The PDK used here is IHP SG13G2 with a modified .lib file: the timing, capacitance and power values were changed, while the .lef, .gds and wire RC files are unchanged. All results below are for the modified .lib, and differ from what the original PDK gives.

$ cat config.mk
export PLATFORM = ihp-sg13g2
export DESIGN_NAME = adc_frame_align_fsm
export DESIGN_NICKNAME = d
export VERILOG_FILES = /design/src/rtl/adc_rx_pkg.sv /design/src/rtl/adc_frame_align_fsm.sv
export SDC_FILE = /design/constraint.sdc
export NUM_CORES = 1
export LEC_CHECK = 0
export BUFFER_PORTS_ARGS = -buffer_cell sg13g2_buf_2
export CAP_MARGIN = 20
export CORE_UTILIZATION = 40
export DETAILED_ROUTE_END_ITERATION = 7
export LIB_FILES = /design/modified/sg13g2_stdcell_typ_1p20V_25C.lib
export REMOVE_ABC_BUFFERS = 1
export SLEW_MARGIN = 0
export SYNTH_ARGS = -nofsm -noshare
export SYNTH_HDL_FRONTEND = slang
export SYNTH_SLANG_ARGS = --single-unit
$ cat constraint.sdc
create_clock -name FrmClk -period 2.25 [get_ports FrmClk]
set_clock_uncertainty 0.05 [all_clocks]
set_input_delay 0.1125 -clock FrmClk [delete_from_list [all_inputs] [get_ports FrmClk]]
set_output_delay 0.1125 -clock FrmClk [all_outputs]
set_load 0.01 [all_outputs]
$ cat src/rtl/adc_rx_pkg.sv
// Shared definitions for the LVDS ADC receiver: frame-align state encoding,
// counter widths and the default frame patterns per ADC mode.
package adc_rx_pkg;

  typedef enum logic [2:0] {
    ST_IDLE    = 3'd0,
    ST_SETTLE  = 3'd1,
    ST_COMPARE = 3'd2,
    ST_SLIP    = 3'd3,
    ST_VERIFY  = 3'd4,
    ST_LOCKED  = 3'd5,
    ST_FAIL    = 3'd6
  } frm_align_state_t;

  localparam int unsigned SettleCntW = 4;
  localparam int unsigned MatchCntW  = 8;
  localparam int unsigned LossCntW   = 8;
  localparam int unsigned StatCntW   = 16;

  // Frame word seen on the FCLK lane once aligned, per wiring mode and resolution
  localparam logic [11:0] FrmPat1w12 = 12'hFC0;
  localparam logic [13:0] FrmPat1w14 = 14'h3F80;
  localparam logic [15:0] FrmPat1w16 = 16'hFF00;
  localparam logic [5:0]  FrmPat2w12 = 6'h38;
  localparam logic [6:0]  FrmPat2w14 = 7'h78;
  localparam logic [7:0]  FrmPat2w16 = 8'hF0;

endpackage

$ cat src/rtl/adc_frame_align_fsm.sv
// Frame-clock alignment controller: bitslips the FCLK word until it matches the
// expected pattern, locks, and re-aligns on loss. Optional stats: ADC_FRAME_ALIGN_STATS_EN.
module adc_frame_align_fsm
  import adc_rx_pkg::*;
#(
  parameter int unsigned         FrmWidth   = 8,
  parameter logic [FrmWidth-1:0] FrmPattern = FrmWidth'(FrmPat2w16),
  parameter int unsigned         NumLanes   = 4,
  parameter int unsigned         SlipSettle = 3,
  parameter int unsigned         LockCount  = 16,
  parameter int unsigned         LossCount  = 4
) (
  input  logic                        FrmClk,
  input  logic                        FrmRst,
  input  logic                        FrmEna,
  input  logic                        FrmReAlign,
  input  logic [FrmWidth-1:0]         FrmData,
  input  logic [NumLanes-1:0]         DatLaneEna,
  output logic                        FrmBitslip,
  output logic [NumLanes-1:0]         DatBitslip,
  output logic                        FrmAlignDone,
  output logic                        FrmAlignFail,
  output logic [$clog2(FrmWidth)-1:0] FrmSlipCnt
`ifdef ADC_FRAME_ALIGN_STATS_EN
  ,
  output logic [StatCntW-1:0]         StatSlipTotal,
  output logic [StatCntW-1:0]         StatLossCnt
`endif
);

  localparam int unsigned            SlipW      = $clog2(FrmWidth);
  localparam logic [SlipW-1:0]       SlipMax    = SlipW'(FrmWidth - 1);
  localparam logic [SettleCntW-1:0]  SettleLast = SettleCntW'(SlipSettle - 1);
  localparam logic [MatchCntW-1:0]   LockTarget = MatchCntW'(LockCount);
  localparam logic [LossCntW-1:0]    LossTarget = LossCntW'(LossCount);

  frm_align_state_t        state_q, state_d;
  logic [SettleCntW-1:0]   settle_q, settle_d;
  logic [MatchCntW-1:0]    match_cnt_q, match_cnt_d;
  logic [LossCntW-1:0]     loss_cnt_q, loss_cnt_d;
  logic [SlipW-1:0]        slip_cnt_q, slip_cnt_d;
  logic                    bitslip_q, bitslip_d;
  logic [NumLanes-1:0]     dat_bitslip_q, dat_bitslip_d;
  logic                    done_q, done_d;
  logic                    fail_q, fail_d;
  logic                    match_c;

  assign match_c = (FrmData == FrmPattern);

  // Next state and counters; enable and re-align override the normal flow
  always_comb begin
    state_d     = state_q;
    settle_d    = settle_q;
    match_cnt_d = match_cnt_q;
    loss_cnt_d  = loss_cnt_q;
    slip_cnt_d  = slip_cnt_q;

    if (!FrmEna) begin
      state_d     = ST_IDLE;
      settle_d    = '0;
      match_cnt_d = '0;
      loss_cnt_d  = '0;
      slip_cnt_d  = '0;
    end else if (FrmReAlign) begin
      state_d     = ST_SETTLE;
      settle_d    = '0;
      match_cnt_d = '0;
      loss_cnt_d  = '0;
      slip_cnt_d  = '0;
    end else begin
      case (state_q)
        ST_IDLE: begin
          settle_d    = '0;
          slip_cnt_d  = '0;
          match_cnt_d = '0;
          loss_cnt_d  = '0;
          state_d     = ST_SETTLE;
        end
        ST_SETTLE: begin
          if (settle_q >= SettleLast) begin
            settle_d = '0;
            state_d  = ST_COMPARE;
          end else begin
            settle_d = settle_q + SettleCntW'(1);
          end
        end
        ST_COMPARE, ST_VERIFY: begin
          if (match_c) begin
            if (state_q == ST_COMPARE) begin
              match_cnt_d = MatchCntW'(1);
            end else if (match_cnt_q != '1) begin
              match_cnt_d = match_cnt_q + MatchCntW'(1);
            end
            if (state_q == ST_VERIFY && match_cnt_d >= LockTarget) begin
              state_d    = ST_LOCKED;
              loss_cnt_d = '0;
            end else begin
              state_d = ST_VERIFY;
            end
          end else if (slip_cnt_q == SlipMax) begin
            state_d = ST_FAIL;
          end else begin
            state_d    = ST_SLIP;
            slip_cnt_d = slip_cnt_q + SlipW'(1);
          end
        end
        ST_SLIP: begin
          settle_d = '0;
          state_d  = ST_SETTLE;
        end
        ST_LOCKED: begin
          if (match_c) begin
            loss_cnt_d = '0;
          end else begin
            if (loss_cnt_q != '1) begin
              loss_cnt_d = loss_cnt_q + LossCntW'(1);
            end
            // Loss: re-compare the current word without resetting the deserialiser
            if (loss_cnt_d >= LossTarget) begin
              state_d     = ST_COMPARE;
              slip_cnt_d  = '0;
              loss_cnt_d  = '0;
              match_cnt_d = '0;
            end
          end
        end
        ST_FAIL: state_d = ST_FAIL;
        default: state_d = ST_IDLE;
      endcase
    end

    bitslip_d     = (state_d == ST_SLIP);
    dat_bitslip_d = {NumLanes{bitslip_d}} & DatLaneEna;
    done_d        = (state_d == ST_LOCKED);
    fail_d        = (state_d == ST_FAIL);
  end

  always_ff @(posedge FrmClk or posedge FrmRst) begin
    if (FrmRst) begin
      state_q       <= ST_IDLE;
      settle_q      <= '0;
      match_cnt_q   <= '0;
      loss_cnt_q    <= '0;
      slip_cnt_q    <= '0;
      bitslip_q     <= 1'b0;
      dat_bitslip_q <= '0;
      done_q        <= 1'b0;
      fail_q        <= 1'b0;
    end else begin
      state_q       <= state_d;
      settle_q      <= settle_d;
      match_cnt_q   <= match_cnt_d;
      loss_cnt_q    <= loss_cnt_d;
      slip_cnt_q    <= slip_cnt_d;
      bitslip_q     <= bitslip_d;
      dat_bitslip_q <= dat_bitslip_d;
      done_q        <= done_d;
      fail_q        <= fail_d;
    end
  end

  assign FrmBitslip   = bitslip_q;
  assign DatBitslip   = dat_bitslip_q;
  assign FrmAlignDone = done_q;
  assign FrmAlignFail = fail_q;
  assign FrmSlipCnt   = slip_cnt_q;

`ifdef ADC_FRAME_ALIGN_STATS_EN
  logic [StatCntW-1:0] slip_total_q, slip_total_d;
  logic [StatCntW-1:0] loss_evt_q, loss_evt_d;

  // Lifetime counters, saturating, cleared only by reset
  always_comb begin
    slip_total_d = slip_total_q;
    loss_evt_d   = loss_evt_q;
    if (bitslip_d && slip_total_q != '1) begin
      slip_total_d = slip_total_q + StatCntW'(1);
    end
    if (FrmEna && !FrmReAlign && state_q == ST_LOCKED && state_d == ST_COMPARE
        && loss_evt_q != '1) begin
      loss_evt_d = loss_evt_q + StatCntW'(1);
    end
  end

  always_ff @(posedge FrmClk or posedge FrmRst) begin
    if (FrmRst) begin
      slip_total_q <= '0;
      loss_evt_q   <= '0;
    end else begin
      slip_total_q <= slip_total_d;
      loss_evt_q   <= loss_evt_d;
    end
  end

  assign StatSlipTotal = slip_total_q;
  assign StatLossCnt   = loss_evt_q;
`endif

endmodule

$ cat ihp-sg13g2_excerpts/config.mk
# Excerpt of ihp-sg13g2/config.mk
# A value set with ?= is a default, which the design's own settings replace.
export DONT_USE_CELLS += \
sg13g2_lgcp_1 \
sg13g2_sighold \
sg13g2_slgcp_1 \
sg13g2_dfrbp_2
export MIN_ROUTING_LAYER    ?= Metal2
export MAX_ROUTING_LAYER    ?= Metal5
$ cat ihp-sg13g2_excerpts/tech.lef
# Excerpt of ihp-sg13g2/lef/sg13g2_tech.lef
LAYER Metal1
  TYPE ROUTING ;
  DIRECTION HORIZONTAL ;
  PITCH 0.42 ;
  WIDTH 0.16 ;
END Metal1
LAYER Metal2
  TYPE ROUTING ;
  DIRECTION VERTICAL ;
  PITCH 0.48 ;
  WIDTH 0.20 ;
END Metal2
LAYER Metal3
  TYPE ROUTING ;
  DIRECTION HORIZONTAL ;
  PITCH 0.42 ;
  WIDTH 0.20 ;
END Metal3
LAYER Metal4
  TYPE ROUTING ;
  DIRECTION VERTICAL ;
  PITCH 0.48 ;
  WIDTH 0.20 ;
END Metal4
LAYER Metal5
  TYPE ROUTING ;
  DIRECTION HORIZONTAL ;
  PITCH 0.42 ;
  WIDTH 0.20 ;
END Metal5
# Excerpt of ihp-sg13g2/lef/sg13g2_stdcell.lef
SITE CoreSite
  CLASS CORE ;
  SIZE 0.48 BY 3.78 ;
END CoreSite
$ cat ihp-sg13g2_excerpts/setRC.tcl
# Excerpt of ihp-sg13g2/setRC.tcl
# kohm/um and pF/um, for estimates until the routed wires are extracted.
set_layer_rc -layer Metal2 -resistance 2.53519E-03 -capacitance 1.69121E-04
set_layer_rc -layer Metal3 -resistance 1.54329E-03 -capacitance 1.82832E-04
set_layer_rc -layer Metal4 -resistance 6.31424E-04 -capacitance 1.66454E-04
set_layer_rc -layer Metal5 -resistance 6.84051E-04 -capacitance 8.57431E-05
set_wire_rc -signal -resistance 2.07259E-03 -capacitance 1.73072E-04
set_wire_rc -clock -resistance 2.48603E-03 -capacitance 1.44812E-04
$ cat ihp-sg13g2_excerpts/modified/cells.lib
/* Modified .lib (not the original IHP SG13G2 values) */
/* Excerpt of the modified library that the flow read. It holds, for a selection of cell families,
   the type with the most instances after synthesis of the first run. Some cells of the worst setup
   path after layout of the first run are included. Delay tables are given for some arcs of that
   path, cut to the rows and columns near its slews and loads. Of an arc's conditions, only those
   that set its delay on the path are kept. The other tables are samples, cut to their first index
   points. Everything else is left out. */
/* /design/modified/sg13g2_stdcell_typ_1p20V_25C.lib (modified) */
library (sg13g2_stdcell_typ_1p20V_25C) {
  delay_model : table_lookup;
  capacitive_load_unit (1,pf);
  leakage_power_unit : "1pW";
  time_unit : "1ns";
  voltage_unit : "1V";
  input_threshold_pct_fall : 50;
  input_threshold_pct_rise : 50;
  nom_voltage : 1.2;
  output_threshold_pct_fall : 50;
  output_threshold_pct_rise : 50;
  slew_lower_threshold_pct_fall : 20;
  slew_lower_threshold_pct_rise : 20;
  slew_upper_threshold_pct_fall : 80;
  slew_upper_threshold_pct_rise : 80;
  power_lut_template (POWER_7x7ds1) {
    variable_1 : input_transition_time;
    variable_2 : total_output_net_capacitance;
  }
  lu_table_template (TIMING_DELAY_7x7ds1) {
    variable_1 : input_net_transition;
    variable_2 : total_output_net_capacitance;
  }
  power_lut_template (passive_POWER_7x1ds1) {
    variable_1 : input_transition_time;
  }
  cell (sg13g2_a21oi_1) {
    area : 9.072;
    cell_leakage_power : 136.228;
    pin (Y) {
      direction : "output";
      function : "!((A1*A2)+B1)";
      max_capacitance : 0.3;
      timing () {
        related_pin : "B1";
        timing_sense : negative_unate;
        timing_type : combinational;
        when : "(A1 * !A2)";
        cell_fall (TIMING_DELAY_7x7ds1) {
          index_1 ("0.0186, 0.0966, 0.174");
          index_2 ("0.001, 0.0234");
          values ( \
            "0.0169184, 0.0565084", \
            "0.0334769, 0.0915975", \
            "0.0422882, 0.117814" \
          );
        }
      }
    }
    pin (A1) {
      direction : "input";
      capacitance : 0.00301392;
      rise_capacitance : 0.00298592;
      fall_capacitance : 0.00304192;
    }
    pin (A2) {
      direction : "input";
      capacitance : 0.00304949;
      rise_capacitance : 0.00309582;
      fall_capacitance : 0.00300316;
    }
    pin (B1) {
      direction : "input";
      capacitance : 0.00287829;
      rise_capacitance : 0.0029488;
      fall_capacitance : 0.00280779;
    }
  }
  cell (sg13g2_and2_1) {
    area : 9.072;
    cell_leakage_power : 214.672;
    pin (X) {
      direction : "output";
      function : "(A*B)";
      max_capacitance : 0.3;
    }
    pin (A) {
      direction : "input";
      capacitance : 0.00287309;
      rise_capacitance : 0.00287514;
      fall_capacitance : 0.00287104;
    }
    pin (B) {
      direction : "input";
      capacitance : 0.00286582;
      rise_capacitance : 0.00292613;
      fall_capacitance : 0.0028055;
    }
  }
  cell (sg13g2_and3_1) {
    area : 12.7008;
    pin (X) {
      direction : "output";
      function : "(A*B*C)";
      max_capacitance : 0.3;
      timing () {
        related_pin : "B";
        timing_sense : positive_unate;
        timing_type : combinational;
        cell_rise (TIMING_DELAY_7x7ds1) {
          index_1 ("0.174, 0.3294");
          index_2 ("0.001, 0.0234");
          values ( \
            "0.160184, 0.241929", \
            "0.195853, 0.280867" \
          );
        }
      }
    }
    pin (A) {
      direction : "input";
      capacitance : 0.00286536;
      rise_capacitance : 0.00285732;
      fall_capacitance : 0.0028734;
    }
    pin (B) {
      direction : "input";
      capacitance : 0.00284128;
      rise_capacitance : 0.00288888;
      fall_capacitance : 0.00279369;
    }
    pin (C) {
      direction : "input";
      capacitance : 0.0028504;
      rise_capacitance : 0.00291157;
      fall_capacitance : 0.00278924;
    }
  }
  cell (sg13g2_buf_1) {
    area : 7.2576;
    cell_leakage_power : 221.737;
    pin (X) {
      direction : "output";
      function : "A";
      max_capacitance : 0.3;
      timing () {
        related_pin : "A";
        timing_sense : positive_unate;
        timing_type : combinational;
        cell_rise (TIMING_DELAY_7x7ds1) {
          index_1 ("0.0186, 0.0966");
          index_2 ("0.001, 0.0234, 0.039");
          values ( \
            "0.0402577, 0.0934052, 0.128702", \
            "0.0672092, 0.120875, 0.156229" \
          );
        }
      }
    }
    pin (A) {
      direction : "input";
      capacitance : 0.00271607;
      rise_capacitance : 0.00275128;
      fall_capacitance : 0.00268086;
    }
  }
  cell (sg13g2_dfrbpq_1) {
    area : 48.9888;
    cell_leakage_power : 617.724;
    pin (Q) {
      direction : "output";
      function : "IQ";
      max_capacitance : 0.3;
      timing () {
        related_pin : "CLK";
        timing_sense : non_unate;
        timing_type : rising_edge;
        cell_rise (TIMING_DELAY_7x7ds1) {
          index_1 ("0.0186, 0.0966");
          index_2 ("0.0234, 0.039");
          values ( \
            "0.1994, 0.238385", \
            "0.233732, 0.272821" \
          );
        }
      }
    }
    pin (CLK) {
      direction : "input";
      capacitance : 0.00254811;
      rise_capacitance : 0.0027318;
      fall_capacitance : 0.00233379;
      internal_power () {
        rise_power (passive_POWER_7x1ds1) {
          index_1 ("0.0186, 0.0966");
          values ( \
            "0.00894791, 0.00863501" \
          );
        }
      }
    }
    pin (D) {
      direction : "input";
      capacitance : 0.00130605;
      rise_capacitance : 0.00129677;
      fall_capacitance : 0.00131534;
    }
    pin (RESET_B) {
      direction : "input";
      capacitance : 0.00467973;
      rise_capacitance : 0.00468886;
      fall_capacitance : 0.00467211;
    }
    ff (IQ,IQN) {
      clear : "RESET_B'";
      clocked_on : "CLK";
      next_state : "D";
    }
  }
  cell (sg13g2_inv_1) {
    area : 5.4432;
    cell_leakage_power : 80.6441;
    pin (Y) {
      direction : "output";
      function : "!(A)";
      max_capacitance : 0.3;
      timing () {
        related_pin : "A";
        timing_sense : negative_unate;
        timing_type : combinational;
        cell_rise (TIMING_DELAY_7x7ds1) {
          index_1 ("0.0186, 0.0966, 0.174");
          index_2 ("0.001, 0.0234, 0.039");
          values ( \
            "0.0230325, 0.0950845, 0.143513", \
            "0.0446134, 0.142664, 0.193023", \
            "0.0553944, 0.180354, 0.236585" \
          );
        }
      }
    }
    pin (A) {
      direction : "input";
      capacitance : 0.00332624;
      rise_capacitance : 0.00338627;
      fall_capacitance : 0.00326622;
    }
  }
  cell (sg13g2_nand2_1) {
    area : 7.2576;
    cell_leakage_power : 193.365;
    pin (Y) {
      direction : "output";
      function : "!(A*B)";
      max_capacitance : 0.3;
      internal_power () {
        related_pin : "B";
        rise_power (POWER_7x7ds1) {
          index_1 ("0.0186, 0.0966, 0.174");
          index_2 ("0.001, 0.0234");
          values ( \
            "0.00193733, 0.00208386", \
            "0.00178582, 0.00194866", \
            "0.00190137, 0.00188742" \
          );
        }
      }
    }
    pin (A) {
      direction : "input";
      capacitance : 0.00242418;
      rise_capacitance : 0.00245922;
      fall_capacitance : 0.00238914;
    }
    pin (B) {
      direction : "input";
      capacitance : 0.00250162;
      rise_capacitance : 0.00260067;
      fall_capacitance : 0.00240257;
    }
  }
  cell (sg13g2_nand4_1) {
    area : 10.8864;
    pin (Y) {
      direction : "output";
      function : "!(A*B*C*D)";
      max_capacitance : 0.3;
      timing () {
        related_pin : "A";
        timing_sense : negative_unate;
        timing_type : combinational;
        cell_fall (TIMING_DELAY_7x7ds1) {
          index_1 ("0.0186, 0.0966, 0.174");
          index_2 ("0.0234, 0.039");
          values ( \
            "0.243296, 0.369476", \
            "0.277586, 0.404239", \
            "0.311827, 0.439277" \
          );
        }
      }
    }
    pin (A) {
      direction : "input";
      capacitance : 0.00241167;
      rise_capacitance : 0.00243807;
      fall_capacitance : 0.00238525;
    }
    pin (B) {
      direction : "input";
      capacitance : 0.00252869;
      rise_capacitance : 0.00260986;
      fall_capacitance : 0.0024475;
    }
    pin (C) {
      direction : "input";
      capacitance : 0.00254442;
      rise_capacitance : 0.00263627;
      fall_capacitance : 0.00245256;
    }
    pin (D) {
      direction : "input";
      capacitance : 0.00251945;
      rise_capacitance : 0.00262187;
      fall_capacitance : 0.00241703;
    }
  }
  cell (sg13g2_nor2_1) {
    area : 7.2576;
    cell_leakage_power : 123.556;
    pin (Y) {
      direction : "output";
      function : "!(A+B)";
      max_capacitance : 0.3;
    }
    pin (A) {
      direction : "input";
      capacitance : 0.00364882;
      rise_capacitance : 0.00361462;
      fall_capacitance : 0.00368302;
    }
    pin (B) {
      direction : "input";
      capacitance : 0.00350287;
      rise_capacitance : 0.00359132;
      fall_capacitance : 0.00341441;
    }
  }
  cell (sg13g2_nor3_1) {
    area : 9.072;
    pin (Y) {
      direction : "output";
      function : "!(A+B+C)";
      max_capacitance : 0.3;
      timing () {
        related_pin : "B";
        timing_sense : negative_unate;
        timing_type : combinational;
        cell_rise (TIMING_DELAY_7x7ds1) {
          index_1 ("0.0966, 0.174, 0.3294, 0.6408");
          index_2 ("0.001, 0.0234, 0.039, 0.0648");
          values ( \
            "0.0781511, 0.242104, 0.353181, 0.536188", \
            "0.0910626, 0.263358, 0.3745, 0.557828", \
            "0.108087, 0.303933, 0.417806, 0.601888", \
            "0.130651, 0.372487, 0.498059, 0.690067" \
          );
        }
      }
    }
    pin (A) {
      direction : "input";
      capacitance : 0.00361318;
      rise_capacitance : 0.00356416;
      fall_capacitance : 0.00366218;
    }
    pin (B) {
      direction : "input";
      capacitance : 0.00362671;
      rise_capacitance : 0.00361518;
      fall_capacitance : 0.00363826;
    }
    pin (C) {
      direction : "input";
      capacitance : 0.00347851;
      rise_capacitance : 0.00357142;
      fall_capacitance : 0.00338561;
    }
  }
  cell (sg13g2_o21ai_1) {
    area : 9.072;
    cell_leakage_power : 165.898;
    pin (Y) {
      direction : "output";
      function : "!((A1+A2)*B1)";
      max_capacitance : 0.3;
      timing () {
        related_pin : "B1";
        timing_sense : negative_unate;
        timing_type : combinational;
        when : "(!A1 * A2)";
        cell_rise (TIMING_DELAY_7x7ds1) {
          index_1 ("0.0186, 0.0966");
          index_2 ("0.001, 0.0234");
          values ( \
            "0.0207069, 0.0820518", \
            "0.0394937, 0.116332" \
          );
        }
      }
      internal_power () {
        related_pin : "B1";
        rise_power (POWER_7x7ds1) {
          index_1 ("0.0186, 0.0966");
          index_2 ("0.001, 0.0234, 0.039");
          values ( \
            "0.00201958, 0.00263202, 0.00262293", \
            "0.00183669, 0.00235055, 0.00239703" \
          );
        }
      }
    }
    pin (A1) {
      direction : "input";
      capacitance : 0.00330412;
      rise_capacitance : 0.0033949;
      fall_capacitance : 0.00321334;
    }
    pin (A2) {
      direction : "input";
      capacitance : 0.00327379;
      rise_capacitance : 0.00345699;
      fall_capacitance : 0.00309059;
    }
    pin (B1) {
      direction : "input";
      capacitance : 0.00314544;
      rise_capacitance : 0.00323363;
      fall_capacitance : 0.00305725;
    }
  }
  cell (sg13g2_or2_1) {
    area : 9.072;
    cell_leakage_power : 137.874;
    pin (X) {
      direction : "output";
      function : "(A+B)";
      max_capacitance : 0.3;
      timing () {
        related_pin : "A";
        timing_sense : positive_unate;
        timing_type : combinational;
        cell_rise (TIMING_DELAY_7x7ds1) {
          index_1 ("0.0186, 0.0966");
          index_2 ("0.001, 0.0234");
          values ( \
            "0.0586214, 0.127235", \
            "0.0972716, 0.166429" \
          );
        }
      }
    }
    pin (A) {
      direction : "input";
      capacitance : 0.00308594;
      rise_capacitance : 0.00307413;
      fall_capacitance : 0.00309774;
    }
    pin (B) {
      direction : "input";
      capacitance : 0.0028714;
      rise_capacitance : 0.0029362;
      fall_capacitance : 0.00280659;
    }
  }
  cell (sg13g2_xnor2_1) {
    area : 14.5152;
    cell_leakage_power : 303.837;
    pin (Y) {
      direction : "output";
      function : "!(A^B)";
      max_capacitance : 0.3;
      timing () {
        related_pin : "A";
        timing_sense : non_unate;
        timing_type : combinational;
        cell_rise (TIMING_DELAY_7x7ds1) {
          index_1 ("0.0186, 0.0966");
          index_2 ("0.001, 0.0234");
          values ( \
            "0.0391652, 0.134219", \
            "0.0589952, 0.15738" \
          );
        }
      }
    }
    pin (A) {
      direction : "input";
      capacitance : 0.00680237;
      rise_capacitance : 0.00684253;
      fall_capacitance : 0.00676221;
    }
    pin (B) {
      direction : "input";
      capacitance : 0.00615686;
      rise_capacitance : 0.00618263;
      fall_capacitance : 0.00613108;
    }
  }
}
The following results are with the modified .lib, not the original.
**Word-level counts from Yosys, hierarchy flattened**

Index checks and enable logic that the tools add are counted.

- Memories: 0
- Bits in read-only memories: 0
- Bits in latches: 0
- Register bits: 33
- Memory bits (writable): 0

- Reductions and logical operators: 7
- $lt $le $gt $ge: 3
- Multiply operators: 0
- $add $sub $neg: 4
- Div/mod/pow operators: 0
- Shifts and indexed selects: 0
- Mux-type cells: 44
- Bitwise operators: 1
- Equal/unequal tests: 21

Operator list:

| cell | number |
|---|---|
| $mux 8 | 22 |
| $pmux 8 s3 | 2 |
| $mux 3 | 13 |
| $ne 4x4->1 const B | 6 |
| $eq 3x3->1 const B | 6 |
| $add 8x1->8 const B | 2 |
| $ne 8x8->1 const B | 2 |
| $pmux 3 s5 | 1 |
| $mux 4 | 3 |
| $eq 3x2->1 const B | 3 |
| $pmux 3 s3 | 1 |
| $eq 8x8->1 const B | 1 |
| $ge 8x3->1 const B | 1 |
| $ge 8x5->1 const B | 1 |
| $pmux 4 s2 | 1 |
| $ne 5x1->1 const B | 1 |
| $reduce_and 5->1 | 1 |
| $add 4x1->4 const B | 1 |
| $and 4x4->4 | 1 |
| $ge 4x2->1 const B | 1 |
| $ne 4x2->1 const B | 1 |
| $reduce_and 4->1 | 1 |
| $reduce_or 2->1 | 2 |
| $add 3x1->3 const B | 1 |
| 5 further kinds | 5 |

**Depth between registers and ports, before layout**

Gate-level depths: netlist of the first run.

- Depth in word-level cells: 16
- Mapped depth: 7

**Worst setup path after synthesis of the first run**

No wires, ideal clock.

- Kind: input-to-reg
- From: input FrmData[7]
- To: register match_cnt_q[6]
- Arrival time: 0.798 ns
- Data required time: 2.082 ns
- Stages on the path: 5
- Setup slack: 1.284 ns
- Buffers on the path: 0
- Path through: nor2b_2 -> nand4_1 -> a22oi_1 -> nand3_1 -> a221oi_1

- Longest elaborated chain between the ends: 3
- Elaborated cells on any way between the ends: 4
- Classes of those cells: eq/ne (3); reduce/logical (1)

RTL lines:

| item | RTL line | source |
|---|---|---|
| start: declaration | adc_frame_align_fsm.sv:17 | `input logic [FrmWidth-1:0] FrmData,` |
| $eq 8x8->1 (*) | adc_frame_align_fsm.sv:48 | `assign match_c = (FrmData == FrmPattern);` |
| $ne 4x4->1 (no source line) | n/a |  |
| $reduce_and 4->1 (no source line) (*) | n/a |  |
| end signal: assignment | adc_frame_align_fsm.sv:152 | `match_cnt_q <= match_cnt_d;` |
| end: declaration | adc_frame_align_fsm.sv:39 | `logic [MatchCntW-1:0] match_cnt_q, match_cnt_d;` |

Every way passes the cells marked *; elsewhere a longest branch is shown, timed or not.
A chain may end at the register's enable or synchronous reset.

**Worst setup path in the final report of the first run**

- From: register match_cnt_q[0]
- To: register match_cnt_q[0]

- Longest elaborated chain between the ends: 11
- Elaborated cells on any way between the ends: 12
- Classes of those cells: add/sub (1); eq/ne (1); mux (10)

RTL lines:

| item | RTL line | source |
|---|---|---|
| $add 8x1->8 / $ne 8x8->1 (equally long branches) | adc_frame_align_fsm.sv:92, adc_frame_align_fsm.sv:91 |  |
| $mux 8 (*) | adc_frame_align_fsm.sv:91 | `end else if (match_cnt_q != '1) begin` |
| $mux 8 (*) | adc_frame_align_fsm.sv:89 | `if (state_q == ST_COMPARE) begin` |
| $mux 8 (*) | adc_frame_align_fsm.sv:88 | `if (match_c) begin` |
| $mux 8 (*) | adc_frame_align_fsm.sv:71 | `case (state_q)` |
| $mux 8 (*) | adc_frame_align_fsm.sv:64 | `end else if (FrmReAlign) begin` |
| $mux 8 (*) | adc_frame_align_fsm.sv:58 | `if (!FrmEna) begin` |
| $mux 8 (*) | adc_frame_align_fsm.sv:88 |  |
| $pmux 8 s3 (*) | adc_frame_align_fsm.sv:71 |  |
| $mux 8 (*) | adc_frame_align_fsm.sv:64 |  |
| $mux 8 (*) | adc_frame_align_fsm.sv:58 |  |

Every way passes the cells marked *; elsewhere a longest branch is shown, timed or not. The select of a mux whose other input is x is not followed.

**Use of the excerpt's cells after synthesis of the first run**

Instances and area:

| cell | number | total area (sq um) |
|---|---|---|
| dfrbpq_1 | 25 | 1,224.7 |
| o21ai_1 | 17 | 154.2 |
| nand2_1 | 17 | 123.4 |
| nor2_1 | 17 | 123.4 |
| a21oi_1 | 12 | 108.9 |
| and2_1 | 9 | 81.6 |
| nor3_1 | 8 | 72.6 |
| buf_1 | 7 | 50.8 |
| inv_1 | 7 | 38.1 |
| nand4_1 | 4 | 43.5 |
| and3_1 | 3 | 38.1 |
| xnor2_1 | 1 | 14.5 |
| or2_1 | 1 | 9.1 |
| other types (10) | 48 | 515.1 |
| total | 176 | 2,598.1 |

**Slew, load and delay along the final worst setup path of the first run**

With extracted wires. A load is pins plus wire; the timer also models wire resistance, so a delay can differ from the table's value at that load.

- Kind: reg-to-reg
- Launch clock arrival: 0.1555 ns

Arc by arc:

| cell | arc | transitions | input wire delay (ns) | slew at the input (ns) | output load (pF) | arc delay (ns) | output arrival (ns) |
|---|---|---|---|---|---|---|---|
| dfrbpq_1 | CLK -> Q | rise -> rise | 0.0000 | 0.0386 | 0.0301 | 0.2247 | 0.3801 |
| nand4_1 | A -> Y | rise -> fall | 0.0004 | 0.1149 | 0.0262 | 0.3088 | 0.6894 |
| nor3_1 | B -> Y | fall -> rise | 0.0001 | 0.3251 | 0.0244 | 0.3096 | 0.9991 |
| and3_1 | B -> X | rise -> rise | 0.0004 | 0.2809 | 0.0032 | 0.1930 | 1.1925 |
| a21oi_1 | B1 -> Y | rise -> fall | 0.0000 | 0.0403 | 0.0043 | 0.0282 | 1.2207 |
| o21ai_1 | B1 -> Y | fall -> rise | 0.0000 | 0.0550 | 0.0022 | 0.0333 | 1.2540 |

- Arrival time: 1.2541 ns
- Data required time: 2.2468 ns
- Setup slack: 0.9928 ns

The following results are with the modified .lib, not the original.
==> results.cfg, run 1 <==
[grt]
grt_usage = 0.0482
grt_first_pass_wirelength_mm = 7.59
antenna_found_initial = 0
grt_max_degree = 9
grt.overflow.total = 0
grt_pass1_vias = 1235

[cts]
cts_tree = built
clock_latency_ps = 160
path_clk_slew_ps = 40
numCtsBuffers = 5
cts.htree.levels = 2
cts_sinks = 25
postCtsResizedCells = 0
cts_buffer_depth = 2
cts-hold-fix-buffers = 0
cts-root-buf = buf_4
post_cts.repair.setup_buffers = 0

[floorplanning]
core_sq_um = 6060
die_h_um = 116
initial_core_util = 0.429
row_count = 20
io_pins = 26
tap_cells = 0
die_w_um = 116
dieArea_sq_um = 13400

[drt]
drt_iter0_markers = 116
routedWlPerCell_um = 21.4
routed-via-count = 1324
vias_per_cell = 6.25
totalWireLength_mm = 4.54
ant_nets = 0
firstDrtPassIters = 4
drc = 0

[pwr]
finalPower_mw = 0.687
p_leak_nw = 377
ir_drop_mv = 2.08
powerDensity_nw_per_um2 = 234

[cells_and_area]
stdcell_count = 212
num_antenna_cells = 0
layout-drive-gt1-share = 0.165
final_nets = 227
area_growth_pct = 13.2

[run]
maxCapViolations = 0

[worst_setup_path]
crit_path_start = match_cnt_q[0]$_DFFE_PP0P_
reg2reg_depth = 5
arrival_ps = 1250
critical_path.top_delay_family = simple AND/OR/NAND/NOR gates
path_cells = nand4_1 > nor3_1 > and3_1 > a21oi_1 > o21ai_1
critPathKind = reg2reg
rr_endpoint = match_cnt_q[0]$_DFFE_PP0P_
crit_buf_inv = 0
cp.required_ps = 2250
crit_fanout = 8
end_kind = register
path_depth = 5
startpoint_type = register
cp_slowest_cell = nand4_1
cp-endpoint = match_cnt_q[0]$_DFFE_PP0P_
regToRegSetupSlack_ps = 990
worstReg2RegStart = match_cnt_q[0]$_DFFE_PP0P_
cpPeakStageDelay_ps = 310

[yosys]
ys_seq_elements = 25
yosys.area_share.simple = 0.321
netlist_instances = 176
synth_compound_area_frac = 0.168
synth-xor-area-share = 0.00559
synth_comb_area_leader = simple AND/OR/NAND/NOR gates
ys_seq_area_frac = 0.471
avgSynthCellArea_sq_um = 14.8
synth.distinct_cells = 23
netlist_area_sq_um = 2600
synthMuxAreaShare = 0
synth_warnings = 1

[min_path]
hold_depth = 2
hold_path.class = in2reg

[outcome]
status = complete, no violations

[timing]
drv_fanout = 0
fin_crit_sh = 0.559
fin_crit_ps = 1260
tightest_slew_ps = 325
slew-limit-headroom = 0.870
setup_viol = 0
rsz0062_at_grt = false
maxSlewViolCount = 0
hold_violations = 0
fin_setup_tns_ps = 0
max_freq_mhz = 795

[place]
portBuffers = 25
gp_congestion = 0.537
dp_cells = 204
hpwl_mm = 3.57
-- worst min-delay path by stage --
stage                     slack [ps]                       from                   endpoint
after detailed placement         200              DatLaneEna[1]    DatBitslip[1]$_DFF_PP0_
after CTS                         40              DatLaneEna[1]    DatBitslip[1]$_DFF_PP0_
after global routing              30              DatLaneEna[1]    DatBitslip[1]$_DFF_PP0_
final                             40              DatLaneEna[1]    DatBitslip[1]$_DFF_PP0_
after global placement           200  loss_cnt_q[1]$_DFFE_PP0P_  loss_cnt_q[1]$_DFFE_PP0P_
after floorplan                  150              DatLaneEna[0]    DatBitslip[0]$_DFF_PP0_
-- per-stage QoR --
stage                     utilization  area [sq um]  setup slack, ps  hold slack (ps)
after floorplan                     -          2550             1190              148
after global placement          0.470          2850             1050              200
after detailed placement        0.470          2850             1010              203
after CTS                       0.485          2940              992             37.6
after global routing            0.485          2940              838             34.3
final                           0.485          2940              993             42.9
-- metal layers --
| metal | GRT usage | wire length, um | vias to the layer above |
|---|---|---|---|
| Metal1 | - | - | 702 |
| Metal2 | 0.127 | 2440 | 594 |
| Metal3 | 0.0726 | 2010 | 28 |
| Metal4 | 0 | 87 | 0 |
| Metal5 | 0 | 0 | - |
-- synth_stat cells --
library cell	n	area share
nand3_1	10	0.035
a21o_1	8	0.039
or2_1	1	0.0035
nor3_1	8	0.028
and4_1	1	0.0056
a21oi_1	12	0.042
nand2_1	17	0.047
nor2_1	17	0.047
nand4_1	4	0.017
nor2b_2	5	0.024
and3_1	3	0.015
nor4_1	3	0.013
and2_1	9	0.031
inv_1	7	0.015
o21ai_1	17	0.059
xnor2_1	1	0.0056
nand3b_1	1	0.0049
dfrbpq_1	25	0.47
buf_1	7	0.020
a221oi_1	2	0.011
nand2b_1	6	0.021
a22oi_1	4	0.017
nor2b_1	8	0.028
-- worst register-to-register path, stage by stage, from the launching register on --
cell and delay, ps:
dfrbpq_1 220, nand4_1 310, nor3_1 310, and3_1 190
a21oi_1 30, o21ai_1 30
-- cell type report --
class                   instances  area (sq um)
repair buffers                 35           299
inverters                       7          38.1
flip-flops and latches         25          1220
clock buffers                   8          94.3
fillers                       360          3120
multi-input cells             137          1280
-- flip-flops by register name, summed over array words and instances (netlist names) --
register	flops
state_q	3
FrmSlipCnt	3
settle_q	2
DatBitslip	4
FrmAlignDone	1
loss_cnt_q	2
match_cnt_q	8
FrmBitslip	1
FrmAlignFail	1
-- placed cells by master, fill, tap and decap left out --
cell	count
nor4_1	3
nand3_1	10
and3_1	3
a21oi_1	12
nor2_1	17
a22oi_1	4
and2_1	9
a21o_1	8
nor3_1	8
nand3b_1	1
nand4_1	4
a221oi_1	2
and4_1	1
inv_1	7
nor2b_2	5
dfrbpq_1	25
o21ai_1	17
buf_2	25
or2_1	1
nand2_1	17
buf_1	13
nor2b_1	8
nand2b_1	6
buf_4	5
xnor2_1	1
-- power by group --
| group | internal, mW | switching [mW] |
|---|---|---|
| Clock | 0.0700 | 0.0953 |
| Sequential | 0.487 | 0.00125 |
| Combinational | 0.0129 | 0.0201 |
-- logic make-up after synthesis --
kind of cell | Yosys count
simple gates | 93
compound gates | 43
flops | 25
buf+inv | 14
xor+xnor | 1
No activity file was read; power rests on OpenSTA's default activity.
==> run 2: changes to the inputs <==
ABC_AREA = 1   (was not set)
clock period = 1.05 ns   (was 2.25 ns; I/O delays follow)
The following results are with the modified .lib, not the original.
==> run 2 against run 1 <==
  * The run now ends with negative setup slack unresolved
  * Clock-buffer cell count is the same
  * Total power grew 130%
  * Die area shrank 2.5%
  * Via count grew 5.9%
  * Final cell count grew 25%
  * Hold slack gained 47 ps
  * Setup slack lost 1100 ps
  * Cell area grew 16%
  * Largest power group unchanged
==> results.cfg, run 2 <==
[yosys]
avgSynthCellArea_sq_um = 14.6
synth.cells.most_frequent = dfrbpq_1, inv_1, nand2_1, nor2_1, a21oi_1
yosysTopAreaCell = dfrbpq_1
ys_seq_area_frac = 0.489
yosysMostFrequentCell = dfrbpq_1
synthFlopType = dfrbpq_1
netlist_instances = 172
ys_seq_elements = 25
synth_warnings = 1
netlist.area_leader.share = 0.489
netlist_area_sq_um = 2500
synth.distinct_cells = 25
synth.top_cells.by_area = dfrbpq_1, nand2_1, a21oi_1, nor2_1, inv_1

[pwr]
pwr-share-clk = 0.228
p_comb_frac = 0.082
p_int_mw = 1.28
p_seq_frac = 0.690
p_leak_nw = 317
ir_drop_mv = 6.95
p_sw_mw = 0.297
powerDensity_nw_per_um2 = 461
finalPower_mw = 1.58
p_sw_frac = 0.189

[cells_and_area]
area_growth_pct = 36.7
final_nets = 279
stdcell_count = 264
top_register = match_cnt_q
num_antenna_cells = 0
layout-drive-gt1-share = 0.326
largest_reg_flops = 8
layout_common_cells = buf_1, buf_2, dfrbpq_1, inv_1
layout_commonest_cell = buf_1

[timing]
maxSlewViolCount = 0
slew-limit-headroom = 0.927
rsz0062_at_grt = true
drv_fanout = 0
hold_violations = 0
whs_ps = 90.3
fin_setup_tns_ps = -306
fin_crit_ps = 1130
tightest_slew_ps = 183
setup_viol = 11
max_freq_mhz = 883
setup_slack_ps = -82.9
fin_crit_sh = 1.08

[floorplanning]
die_w_um = 114
row_count = 20
die_h_um = 114
core_sq_um = 5950
io_pins = 26
dieArea_sq_um = 13000
initial_core_util = 0.421
tap_cells = 0

[cts]
cts-root-buf = buf_4
cts.htree.levels = 2
cts_buffer_depth = 2
numCtsBuffers = 5
clock_latency_ps = 160
cts_sinks = 25
cts_tree = built
path_clk_slew_ps = 40

[worst_setup_path]
crit_path_start = match_cnt_q[1]$_DFFE_PP0P_
regToRegSetupSlack_ps = -80
crit_fanout = 4
arrival_ps = 1150
cp.required_ps = 1060
end_kind = register
worstReg2RegStart = match_cnt_q[1]$_DFFE_PP0P_
critPathKind = reg2reg
cp-endpoint = loss_cnt_q[1]$_DFFE_PP0P_
startpoint_type = register
rr_endpoint = loss_cnt_q[1]$_DFFE_PP0P_
reg2reg_depth = 12

[drt]
wl_metal2_mm = 3.30
metal3_length_mm = 1.83
vias_per_cell = 5.31
routedWlPerCell_um = 20.1
firstDrtPassIters = 4
totalWireLength_mm = 5.31
drt_iter0_markers = 117
routed-via-count = 1402
drc = 0
wl_metal4_um = 177
ant_nets = 0

[grt]
grt.overflow.total = 0
grt_first_pass_wirelength_mm = 8.90
grt_max_degree = 9
grt_pass1_vias = 1435
grt_usage = 0.0611
antenna_found_initial = 0

[run]
maxCapViolations = 0

[place]
hpwl_mm = 4.00
portBuffers = 25
preCtsSetupSlack_ps = -136
gp_congestion = 0.459
dp_cells = 240

[outcome]
status = finished with violations
violations = negative setup slack

[min_path]
hold_path.class = in2reg
## run 2: area by class of cell
cell class | count | area (sq um)
clock buffer | 8 | 94.3
multi-input combinational | 117 | 1170
timing repair buffer | 85 | 735
inverter | 29 | 185
fill | 344 | 2530
sequential | 25 | 1240
## run 2: metrics by stage
step | instance area [sq um] | util
floorplan | 2490 | -
global placement | 3050 | 0.513
finish | 3420 | 0.575
detailed placement | 3050 | 0.513
global route | 3420 | 0.575
CTS | 3390 | 0.570
## run 2: cell families after synthesis
logic type,Yosys count,share of synthesized area
compound gates,29,0.110
xor+xnor,3,0.0174
buf+inv,30,0.0739
flops,25,0.489
simple gates,85,0.309
## run 2: worst max-delay path, cell delays in order (launching register included)
cell,delay (ps)
dfrbpq_2,180
nand2_2,80
nor3_2,90
nand2_2,80
nor2b_1,100
a21oi_1,80
a21oi_1,60
nor2_1,40
a21oi_2,70
nor2_2,40
nor2_2,70
nand2_2,60
nor2b_1,60
## run 2: worst min-delay path by stage
stage	start	end	slack [ps]	depth (start not counted)
after floorplan	DatLaneEna[0]	DatBitslip[0]$_DFF_PP0_	80	1
after global placement	DatLaneEna[1]	DatBitslip[1]$_DFF_PP0_	130	2
after detailed placement	DatLaneEna[0]	DatBitslip[0]$_DFF_PP0_	130	2
after CTS	FrmReAlign	state_q[0]$_DFF_PP0_	90	4
after global routing	FrmReAlign	state_q[0]$_DFF_PP0_	90	4
final	FrmReAlign	state_q[0]$_DFF_PP0_	90	4
## run 2: per-layer routing
metal / global-route usage / vias up / share of wire
Metal3: 0.0762 / 26 / 0.35
Metal5: 0 / - / 0
Metal1: - / 759 / -
Metal4: 0.00148 / 0 / 0.033
Metal2: 0.180 / 617 / 0.62
## run 2: power groups by stage
stage          logic (mW)  registers (mW)  clock network [mW]
5_1_grt             0.146            1.09               0.410
3_5_place_dp        0.110            1.10                   0
6_report            0.129            1.09               0.360
4_1_cts             0.126            1.09               0.370
3_3_place_gp        0.101            1.10                   0
2_1_floorplan      0.0606            1.10                   0
## run 2: what timing repair did
item,4_1_cts,5_1_grt
hold buffers,6,0
pin swaps,10,14
endpoints found under the hold margin,5,0
setup buffers,9,3
endpoints found under the setup margin,18,22
gates resized for setup,22,8
